## config.mk

```make
export PLATFORM = ihp-sg13g2
export DESIGN_NAME = alu_arith_seq
export DESIGN_NICKNAME = d
export VERILOG_FILES = /design/src/rtl/alu_arith_seq.sv
export SDC_FILE = /design/constraint.sdc
export NUM_CORES = 1
export LEC_CHECK = 0
export BUFFER_PORTS_ARGS = -buffer_cell sg13g2_buf_2
export CORE_MARGIN = 25
export CORE_UTILIZATION = 51
export DETAILED_ROUTE_END_ITERATION = 12
export PLACE_DENSITY = 0.9
export SETUP_SLACK_MARGIN = 0.05
export SLEW_MARGIN = 40
export SYNTH_ARGS = -nofsm -noshare
export SYNTH_HDL_FRONTEND = slang
export SYNTH_SLANG_ARGS = --single-unit
export TNS_END_PERCENT = 20
```

## constraint.sdc

```tcl
create_clock -name clk -period 1.75 [get_ports clk]
set_input_delay 0.35 -clock clk [delete_from_list [all_inputs] [get_ports clk]]
set_output_delay 0.35 -clock clk [all_outputs]
set_load 0.02 [all_outputs]
```

## src/rtl/alu_arith_seq.sv

```systemverilog
// Multi-cycle WIDTH-bit add/subtract, one SLICE-bit chunk per clock, with Z/V/N/C flags.
// Optional compare outputs lt/ltu are enabled by defining ALU_ARITH_CMP_EN.
module alu_arith_seq #(
  parameter int WIDTH = 32,
  parameter int SLICE = 8
) (
  input  logic             clk,
  input  logic             rst_n,
  input  logic             in_valid,
  output logic             in_ready,
  input  logic [WIDTH-1:0] a,
  input  logic [WIDTH-1:0] b,
  input  logic             afn,
  output logic             out_valid,
  input  logic             out_ready,
  output logic [WIDTH-1:0] s,
  output logic             z,
  output logic             v,
  output logic             n,
  output logic             c
`ifdef ALU_ARITH_CMP_EN
  ,
  output logic             lt,
  output logic             ltu
`endif
);

  localparam int NSL  = WIDTH / SLICE;
  localparam int NSLA = (NSL > 0) ? NSL : 1;
  localparam int IW   = (NSLA > 1) ? $clog2(NSLA) : 1;
  localparam int MSB  = WIDTH - 1;
  localparam logic [IW-1:0] LAST = IW'(NSLA - 1);

  generate
    if (((WIDTH % SLICE) != 0) || (SLICE > WIDTH)) begin : g_bad_params
      $error("alu_arith_seq: WIDTH must be a multiple of SLICE and SLICE <= WIDTH");
    end
  endgenerate

  typedef enum logic [1:0] {
    IDLE = 2'd0,
    CALC = 2'd1,
    DONE = 2'd2
  } state_t;

  state_t state_reg, state_next;

  logic [WIDTH-1:0] a_reg;
  logic [WIDTH-1:0] xb_reg;
  logic [WIDTH-1:0] s_reg;
  logic             carry_reg;
  logic [IW-1:0]    idx_reg;
  logic             z_reg, v_reg, n_reg, c_reg;
`ifdef ALU_ARITH_CMP_EN
  logic             afn_reg;
  logic             lt_reg, ltu_reg;
`endif

  // Operands split into slices so the active chunk is a simple array select.
  logic [SLICE-1:0] a_sl  [NSLA];
  logic [SLICE-1:0] xb_sl [NSLA];

  generate
    for (genvar gi = 0; gi < NSLA; gi++) begin : g_slice
      assign a_sl[gi]  = a_reg[gi*SLICE +: SLICE];
      assign xb_sl[gi] = xb_reg[gi*SLICE +: SLICE];
    end
  endgenerate

  logic [SLICE:0]   slice_sum;
  logic [WIDTH-1:0] s_full;
  logic             last;
  logic             v_full;
  int               slice_base;

  assign last       = (idx_reg == LAST);
  assign slice_base = int'(idx_reg) * SLICE;
  assign slice_sum  = {1'b0, a_sl[idx_reg]} + {1'b0, xb_sl[idx_reg]}
                    + {{SLICE{1'b0}}, carry_reg};

  // Full result including the slice being written this cycle; the flags use it.
  always_comb begin
    s_full = s_reg;
    s_full[slice_base +: SLICE] = slice_sum[SLICE-1:0];
  end

  assign v_full = (a_reg[MSB] & xb_reg[MSB] & ~s_full[MSB])
                | (~a_reg[MSB] & ~xb_reg[MSB] & s_full[MSB]);

  always_ff @(posedge clk or negedge rst_n) begin
    if (!rst_n) begin
      state_reg <= IDLE;
    end else begin
      state_reg <= state_next;
    end
  end

  always_comb begin
    state_next = state_reg;
    case (state_reg)
      IDLE:    if (in_valid)  state_next = CALC;
      CALC:    if (last)      state_next = DONE;
      DONE:    if (out_ready) state_next = IDLE;
      default:                state_next = IDLE;
    endcase
  end

  always_ff @(posedge clk or negedge rst_n) begin
    if (!rst_n) begin
      a_reg     <= '0;
      xb_reg    <= '0;
      s_reg     <= '0;
      carry_reg <= 1'b0;
      idx_reg   <= '0;
      z_reg     <= 1'b0;
      v_reg     <= 1'b0;
      n_reg     <= 1'b0;
      c_reg     <= 1'b0;
`ifdef ALU_ARITH_CMP_EN
      afn_reg   <= 1'b0;
      lt_reg    <= 1'b0;
      ltu_reg   <= 1'b0;
`endif
    end else begin
      case (state_reg)
        IDLE: begin
          if (in_valid) begin
            a_reg     <= a;
            xb_reg    <= b ^ {WIDTH{afn}};
            carry_reg <= afn;
            idx_reg   <= '0;
`ifdef ALU_ARITH_CMP_EN
            afn_reg   <= afn;
`endif
          end
        end
        CALC: begin
          s_reg     <= s_full;
          carry_reg <= slice_sum[SLICE];
          idx_reg   <= idx_reg + IW'(1);
          if (last) begin
            z_reg <= (s_full == '0);
            n_reg <= s_full[MSB];
            c_reg <= slice_sum[SLICE];
            v_reg <= v_full;
`ifdef ALU_ARITH_CMP_EN
            lt_reg  <= afn_reg & (s_full[MSB] ^ v_full);
            ltu_reg <= afn_reg & ~slice_sum[SLICE];
`endif
          end
        end
        default: ;
      endcase
    end
  end

  assign in_ready  = (state_reg == IDLE);
  assign out_valid = (state_reg == DONE);
  assign s         = s_reg;
  assign z         = z_reg;
  assign v         = v_reg;
  assign n         = n_reg;
  assign c         = c_reg;
`ifdef ALU_ARITH_CMP_EN
  assign lt        = lt_reg;
  assign ltu       = ltu_reg;
`endif

endmodule
```

# --- After elaboration in Yosys (flattened, before gate mapping) ---
# Index checks and enable logic that the tools add are counted.
# Widths: inputs -> output; s select.
totals:
  ff_bits: 105
  inputBits: 69
  out_inout_bits: 38
  elab_cells: 55
op_classes:
  addsub: 4
  magnitude_cmp: 1
  eq_ne: 6
  n_shift: 2
  n_mux: 15
  n_bitwise: 10
  n_reduce_logical: 7
op_table:
  columns: ["op", "n"]
  rows:
  - ["$neg 5->33", 1]
  - ["$shift 8x33->32 const A", 1]
  - ["$shiftx 8x33->32", 1]
  - ["$bmux 8 s2", 2]
  - ["$bwmux 32", 1]
  - ["$logic_not 32->1", 1]
  - ["$mux 8", 4]
  - ["$xor 32x32->32", 1]
  - ["$add 8x8->9", 1]
  - ["$add 9x1->9", 1]
  - ["$mux 2", 4]
  - ["$pmux 2 s3", 1]
  - ["$reduce_and 2->1", 3]
  - ["$and 1x1->1", 4]
  - ["$eq 2x2->1 const B", 2]
  - ["$ne 2x2->1 const B", 2]
  - ["$pmux 2 s2", 1]
  - ["$ge 3x3->1 const B", 1]
  - ["$not 1->1", 3]
  - ["$not 2->3", 1]
  - ["$reduce_and 3->1", 1]
  - ["$add 2x1->2 const B", 1]
  - ["$eq 2x1->1 const B", 1]
  - ["$logic_not 2->1", 1]
  - ["5 further kinds", 5]

# --- Longest topological paths before layout ---
# Gate-level depths: netlist (run 1).
depth:
  word_depth: 11
  mapped_depth: 13
  ltp_nobuf: 10

# --- Worst setup path before layout (run 1) ---
# Ideal clock, no wire load.
synth_timing:
  path_kind: "flip-flop to flip-flop"
  startpoint: "register idx_reg[0]"
  endpoint: "register z_reg, in the netlist z"
  setup_time_ps: 117
  arrival_ps: 1786
  required_ps: 1633
  slack_ps: -153
  stages_incl_launch_ff: 14
  path_buffers: 3
  synth_period_minus_slack_ps: 1903
  path_cell_list: "dfrbpq_1 -> buf_16 -> mux4_1 -> o21ai_1 -> nand2_1 -> a221oi_1 -> buf_2 -> o21ai_1 -> and4_1 -> buf_1 -> or3_1 -> o21ai_1 -> and4_1 -> a21o_1"
synth_via:
  elab_chain_len: 9
  word_cells_on_any_way: 16
  classes_between: "3 x add/sub; 1 x eq/ne; 2 x shift; 7 x mux; 1 x bitwise; 2 x reduce/logical"
synth_rtl:
  columns: ["item", "line", "source"]
  rows:
  - ["from (decl)", "52", "logic [IW-1:0] idx_reg;"]
  - ["from (signal assigned)", "140", "idx_reg <= idx_reg + IW'(1);"]
  - ["$not 2->3 (not written as such)", "78", "assign slice_sum = {1'b0, a_sl[idx_reg]} + {1'b0, xb_sl[idx_reg]}"]
  - ["$bmux 8 s2", "78", null]
  - ["$mux 8 (not written as such) (2 in series)", "78", null]
  - ["$add 8x8->9", "78", null]
  - ["$add 9x1->9", "79", "+ {{SLICE{1'b0}}, carry_reg};"]
  - ["$shiftx 8x33->32", "84", "s_full[slice_base +: SLICE] = slice_sum[SLICE-1:0];"]
  - ["$bwmux 32", "84", null]
  - ["$logic_not 32->1", "142", "z_reg <= (s_full == '0);"]
  - ["to (signal assigned)", "142", null]
  - ["to (decl)", "53", "logic z_reg, v_reg, n_reg, c_reg;"]
# Several ways; a longest one is shown, not always the timed one. The select of a mux whose other input is x is not followed.
# A chain may end at the register's enable or synchronous reset.

# --- Worst setup path in the final report (run 1) ---
layout_timing:
  startpoint: "register idx_reg[0]"
  endpoint: "register v_reg, in the netlist v"
layout_via:
  elab_chain_len: 11
  word_cells_on_any_way: 19
  classes_between: "3 x add/sub; 1 x eq/ne; 2 x shift; 7 x mux; 5 x bitwise; 1 x reduce/logical"
layout_rtl:
  columns: ["item", "line", "source"]
  rows:
  - ["$not 2->3 (not written as such)", "78", null]
  - ["$bmux 8 s2", "78", null]
  - ["$mux 8 (not written as such) (2 in series)", "78", null]
  - ["$add 8x8->9", "78", null]
  - ["$add 9x1->9", "79", null]
  - ["$shiftx 8x33->32", "84", null]
  - ["$bwmux 32", "84", null]
  - ["$not 1->1", "87", "assign v_full = (a_reg[MSB] & xb_reg[MSB] & ~s_full[MSB])"]
  - ["$and 1x1->1", "87", null]
  - ["$or 1x1->1", "88", "| (~a_reg[MSB] & ~xb_reg[MSB] & s_full[MSB]);"]
  - ["to (signal assigned)", "145", "v_reg <= v_full;"]
  - ["to (decl)", "53", null]
# Several ways; a longest one is shown, not always the timed one. The select of a mux whose other input is x is not followed.

==> results of run 1 <==
worst min-delay path by stage:
stage	start	to	depth (start not counted)
floorplan	xb_reg[10]	xb_reg[10]	2
global placement	xb_reg[22]	xb_reg[22]	2
detailed placement	xb_reg[30]	xb_reg[30]	2
CTS	a[10]	a_reg[10]	2
global route	a[1]	a_reg[1]	2
finish	a[10]	a_reg[10]	2
timing repair:
| action | CTS | global route |
|---|---|---|
| setup buffers | 9 | 3 |
| endpoints found under the setup margin | 21 | 29 |
| resized for setup | 7 | 6 |
| pin swaps | 13 | 9 |
cells in the mapped netlist:
cell type,count,share of area
nand4_1,4,0.0044
a221oi_1,4,0.0059
buf_2,2,0.0018
buf_8,1,0.0024
mux4_1,16,0.062
nand3b_1,1,0.0013
dfrbpq_1,105,0.52
nor2b_1,3,0.0028
nand2_2,1,0.0011
mux2_1,58,0.11
nor3_1,4,0.0037
or3_1,6,0.0077
xor2_1,4,0.0059
o21ai_1,54,0.050
buf_4,1,0.0015
a21oi_1,16,0.015
nand2_1,51,0.037
nor2_1,31,0.023
a21o_1,3,0.0039
or2_1,4,0.0037
xnor2_1,43,0.063
and4_1,2,0.0029
buf_16,1,0.0046
nand2b_1,7,0.0064
and2_1,5,0.0046
nor4_1,5,0.0055
nand3_1,8,0.0073
buf_1,30,0.022
inv_1,12,0.0066
nor4_2,1,0.0022
or4_1,5,0.0073
a22oi_1,6,0.0066
a21oi_2,1,0.0015
placed cells by master, fill, tap and decap left out, types with 4 or more instances in the layout:
cell type / n
a221oi_1: 4
buf_1: 106
a22oi_1: 6
nor2_1: 30
mux4_1: 16
nor3_1: 4
nor4_1: 4
or3_1: 6
dfrbpq_1: 104
or4_1: 5
o21ai_1: 54
nand3_1: 8
xor2_1: 4
and2_1: 5
buf_16: 16
a21oi_1: 14
or2_1: 4
mux2_1: 58
xnor2_1: 43
inv_1: 19
nand4_1: 4
buf_8: 7
nand2b_1: 7
buf_2: 125
nand2_1: 51
stage by stage:
step	worst slack [ns]	setup TNS, ns
finish	-0.2924	-3.813
global route	-0.4611	-6.863
global placement	-0.1563	-1.221
detailed placement	-0.2371	-2.767
CTS	-0.2217	-2.660
floorplan	-0.1041	-0.2012
critical path, delay by kind of cell (launching register included):
family,cells,cell delay (ns)
flip-flops,1,0.22
AND/OR/NAND/NOR,2,0.31
buffers and inverters,2,0.24
AO/OA/AOI/OAI,6,0.69
multiplexers,2,0.45
routing by layer:
layer   track usage  part of all wire
Metal2       0.2146              0.54
Metal3       0.1242              0.42
Metal4     0.002722             0.035
Metal5            0                 0
area by class of cell:
cell class / instances / area, µm²
clock buffer: 17 / 749.3
clock inverter: 7 / 38.10
timing repair buffer: 240 / 2088
inverter: 12 / 65.32
fill: 828 / 6412
sequential: 105 / 5146
multi-input combinational: 343 / 4378
kinds of logic after synthesis:
group,Yosys count,share of synthesized area
DFF,105,0.5206
AOI/OAI and AO/OA,84,0.08206
and+or+nand+nor,138,0.1212
buffers and inverters,47,0.03893
xor gates and xnor gates,47,0.06904
muxes,74,0.1682
==> impl_metrics.json, run 1 <==
{
  "die_w_um": 189.2,
  "syn_inst": 495,
  "fin_area_um2": 12460,
  "wl_per_cell_um": 30.43,
  "endpoint_kind": "register",
  "place_inst": 688,
  "final_cells": 724,
  "clk_latency_ns": 0.30,
  "layout-drive-gt1-share": 0.2196,
  "cts_buffers": 17,
  "route.detailed.drc": 0,
  "violations": "fanout limit, setup timing",
  "finClkSkew_ns": 0.009187,
  "setup_violations": 22,
  "timing.rr.start": "idx_reg[0]",
  "syn_area_um2": 9881,
  "via_count": 4558,
  "cp_max_fo": 4,
  "cp_cell_sequence": "buf_8, mux4_1, o21ai_1, a21oi_2, o21ai_1, a221oi_1, buf_2, a22oi_1, or2_1, nor4_2, mux2_1, a21oi_2",
  "ios": 107,
  "die_area_um2": 35790,
  "min_period_over_period": 1.167,
  "grt_pass1_wl_um": 33780,
  "wl_metal3_um": 9277,
  "drv_fanout": 1,
  "synth-seq-area-share": 0.5206,
  "synth-seq-cells": 105,
  "placed_cell_area_um2": 11520,
  "syn_nets": 564,
  "grt_usage": 0.08279,
  "area_delta_synth_final_pct": 26.15,
  "routed_wl_um": 22030,
  "hold_violations": 0,
  "final_nets": 788,
  "outcome": "finished, violations left",
  "cts_sinks": 105,
  "start_kind": "register",
  "hp-class": "primary input to register",
  "cts-hold-fix-buffers": 0,
  "wl_metal4_um": 779,
  "ant_nets": 0,
  "diodes": 0,
  "netlist-cell-type-count": 33,
  "maxSlewHeadroom": 0.8554,
  "r2r_setup_slack_ns": -0.29,
  "gp_congestion": 0.5476,
  "port_buffers": 106,
  "htree_levels": 4,
  "via_per_inst": 6.296,
  "syn_avg_cell_area_um2": 19.96,
  "grt_pass1_vias": 4670,
  "crit_start": "idx_reg[0]",
  "coreArea_um2": 18880,
  "fmax_ghz": 0.4896,
  "dp_hpwl_um": 17040,
  "critPathMaxStageDelay_ns": 0.24,
  "r2r.worst_path.cells": 12,
  "whs_ns": 0.2516,
  "cts_tree": "built",
  "metal2_length_um": 11980,
  "rsz0062_at_grt": "true",
  "grt_max_degree": 17,
  "rows": 36,
  "ys_warn_count": 1,
  "slew_viol_final": 0,
  "drt_iter0_markers": 233,
  "fin_util": 0.6603,
  "antenna_found_initial": 0,
  "tap_cells": 0,
  "grt_overflow_total": 0,
  "start_util": 0.5235,
  "slowest_stage": "mux4_1",
  "cap_violations": 0,
  "path_clk_slew_ns": 0.03,
  "setup_ws_ns": -0.2924,
  "root_buffer": "buf_8",
  "period_needed_ns": 2.042,
  "crit_type": "register to register",
  "required_ns": 1.92,
  "crit_end": "v",
  "die_h_um": 189.2,
  "r2r-end": "v",
  "worstMarginPinSlew_ns": 0.3627,
  "clock_path_buffers": 2,
  "crit_arrival_ns": 2.21,
  "dr.pass1.iters": 4
}
Power of run 1 is left out: the tool's default activity adds up to more than one toggle a clock period on the data nets, which glitch-free logic cannot reach.
==> run 2, diff against run 1 <==
--- a/config.mk
+++ b/config.mk
@@ -5,6 +5,7 @@
 export SDC_FILE = /design/constraint.sdc
 export NUM_CORES = 1
 export LEC_CHECK = 0
+export ABC_AREA = 1
 export BUFFER_PORTS_ARGS = -buffer_cell sg13g2_buf_2
 export CORE_MARGIN = 25
 export CORE_UTILIZATION = 51
==> impl_metrics.json, run 2 <==
{
  "syn_area_um2": 10090,
  "violations": "fanout limit, setup timing",
  "grtUsagemetal4": 0.004049,
  "antenna_found_initial": 0,
  "timing.rr.start": "idx_reg[1]",
  "start_kind": "register",
  "path_clk_slew_ns": 0.03,
  "netlist-cell-type-count": 27,
  "coreArea_um2": 19070,
  "rows": 36,
  "crit_start": "idx_reg[1]",
  "placed_cell_area_um2": 11670,
  "synth_top_area_frac": 0.5099,
  "outcome": "finished, violations left",
  "slew_viol_final": 0,
  "route.detailed.drc": 0,
  "diodes": 0,
  "grt_max_degree": 17,
  "grtUsagemetal2": 0.2227,
  "grt_pass1_wl_um": 35260,
  "ios": 107,
  "setup_violations": 21,
  "synth.most_common_cell": "nand2_1",
  "area_delta_synth_final_pct": 26.73,
  "grt_most_used_layer": "Metal2",
  "grt.metal3_usage": 0.1291,
  "layout-drive-gt1-share": 0.2320,
  "finClkSkew_ns": 0.01359,
  "root_buffer": "buf_8",
  "ys_warn_count": 1,
  "maxSlewHeadroom": 0.8657,
  "mostFrequentLayoutCells": "buf_1, buf_2, nand2_1, dfrbpq_1, mux2_1",
  "hp-class": "primary input to register",
  "routed_wl_um": 23840,
  "clk_latency_ns": 0.31,
  "via_per_inst": 6.154,
  "via_count": 5225,
  "final_nets": 913,
  "syn_nets": 670,
  "hold_violations": 0,
  "synth-seq-area-share": 0.5099,
  "required_ns": 1.94,
  "min_period_over_period": 1.211,
  "synthTopCellsByCount": "nand2_1, dfrbpq_1, mux2_1, o21ai_1, nor2_1",
  "worstHoldStart": "a[29]",
  "fmax_ghz": 0.4720,
  "ant_nets": 0,
  "grt_pass1_vias": 5085,
  "endpoint_kind": "register",
  "cts_sinks": 105,
  "setup_ws_ns": -0.3688,
  "syn_inst": 601,
  "clock_path_buffers": 2,
  "gp_congestion": 0.5509,
  "dr.pass1.iters": 5,
  "yosys_most_used_dff": "dfrbpq_1",
  "synth.largest_area_cell": "dfrbpq_1",
  "synth-seq-cells": 105,
  "port_buffers": 106,
  "dp_hpwl_um": 18440,
  "die_w_um": 190.6,
  "drt_iter0_markers": 257,
  "die_h_um": 190.6,
  "worstMarginPinSlew_ns": 0.3366,
  "cts_buffers": 17,
  "crit_arrival_ns": 2.31,
  "mostFrequentLayoutCell": "buf_1",
  "cap_violations": 0,
  "rsz0062_at_grt": "true",
  "fin_area_um2": 12780,
  "n_fill_cell": 891,
  "synth.area.top_cells": "dfrbpq_1, nand2_1, mux2_1, xnor2_1, o21ai_1",
  "cp_max_fo": 5,
  "cts_tree": "built",
  "syn_avg_cell_area_um2": 16.79,
  "htree_levels": 4,
  "crit_type": "register to register",
  "grt_usage": 0.08622,
  "drv_fanout": 1,
  "period_needed_ns": 2.119,
  "die_area_um2": 36350,
  "tap_cells": 0,
  "wl_per_cell_um": 28.08,
  "grt_overflow_total": 0,
  "start_util": 0.5289
}
run 2: changes by cell type after synthesis, sizes merged, moves of 7 or more:
cell and change:
a21oi +12, a22oi +9, inv +13, mux2 -10, mux4 -16, nand2 +91
nand3 +30, nor2 +16, o21ai -7
run 2: timing repair:
action | in CTS | in global routing
setup buffers | 14 | 12
gates resized for setup | 18 | 9
hold endpoints to repair | 0 | 0
hold buffers | 0 | 0
pin swaps | 14 | 20
setup endpoints to repair | 19 | 24
run 2: cells by family (layout without fill, tap and decap cells):
logic type      after synthesis  in the layout  synth area share
simple gates                257            257            0.2081
buf+inv                      58            306           0.04910
mux                          48             48           0.08634
xor+xnor                     42             42           0.06044
flops                       105            105            0.5099
compound gates               91             91           0.08610
run 2: layout make-up:
type / count / area, µm² / share of cell area
sequential: 105 / 5147 / 0.4026
multi-input combinational: 438 / 4520 / 0.3535
timing repair buffer: 257 / 2179 / 0.1705
clock buffer: 17 / 749.3 / 0.05861
inverter: 25 / 150.6 / 0.01178
clock inverter: 7 / 38.10 / 0.002980
run 2: critical path: stages (launching register included):
cell and delay [ns]:
dfrbpq_2 0.26, nor2_2 0.09, buf_2 0.12, buf_8 0.09, a22oi_1 0.11, and2_1 0.14
xor2_1 0.12, buf_2 0.12, xnor2_1 0.16, a21oi_1 0.15, nor2_1 0.12, nand3_1 0.13
nor3_2 0.08, nand3_1 0.11, nor3_2 0.08, nand3_1 0.08, nand2_1 0.04
run 2: per-layer routing:
layer   up-vias  routed length, µm
Metal5        -                  3
Metal4        2               1480
Metal3      246              10200
Metal2     2416              12150
Metal1     2561                  -
run 2: through the flow:
| stage | utilization | cells | setup TNS [ns] | hold WS [ns] | setup WS [ns] |
|---|---|---|---|---|---|
| final | 0.6703 | 849 | -3.875 | 0.2391 | -0.3688 |
| after CTS | 0.6632 | 837 | -2.472 | 0.2171 | -0.2769 |
| after detailed placement | 0.6120 | 799 | -3.392 | 0.2837 | -0.3309 |
| after global routing | 0.6703 | 849 | -7.012 | 0.2049 | -0.5064 |
| after global placement | 0.6120 | 799 | -1.511 | 0.2788 | -0.2005 |
| after floorplan | - | 601 | -0.08898 | 0.2668 | -0.05187 |
run 2: worst paths after layout:
path / endpoint / depth (start not counted) / slack, ns
worst max-delay path: z / 16 / -0.37
worst min-delay path: a_reg[29] / 2 / 0.24
worst max register to register: z / 16 / -0.37
worst min register to register: xb_reg[22] / 2 / 0.29
max in group asynchronous: xb_reg[15] / 3 / 0.92
min in group asynchronous: xb_reg[28] / 1 / 0.30
Power of run 2 is left out for the same reason.
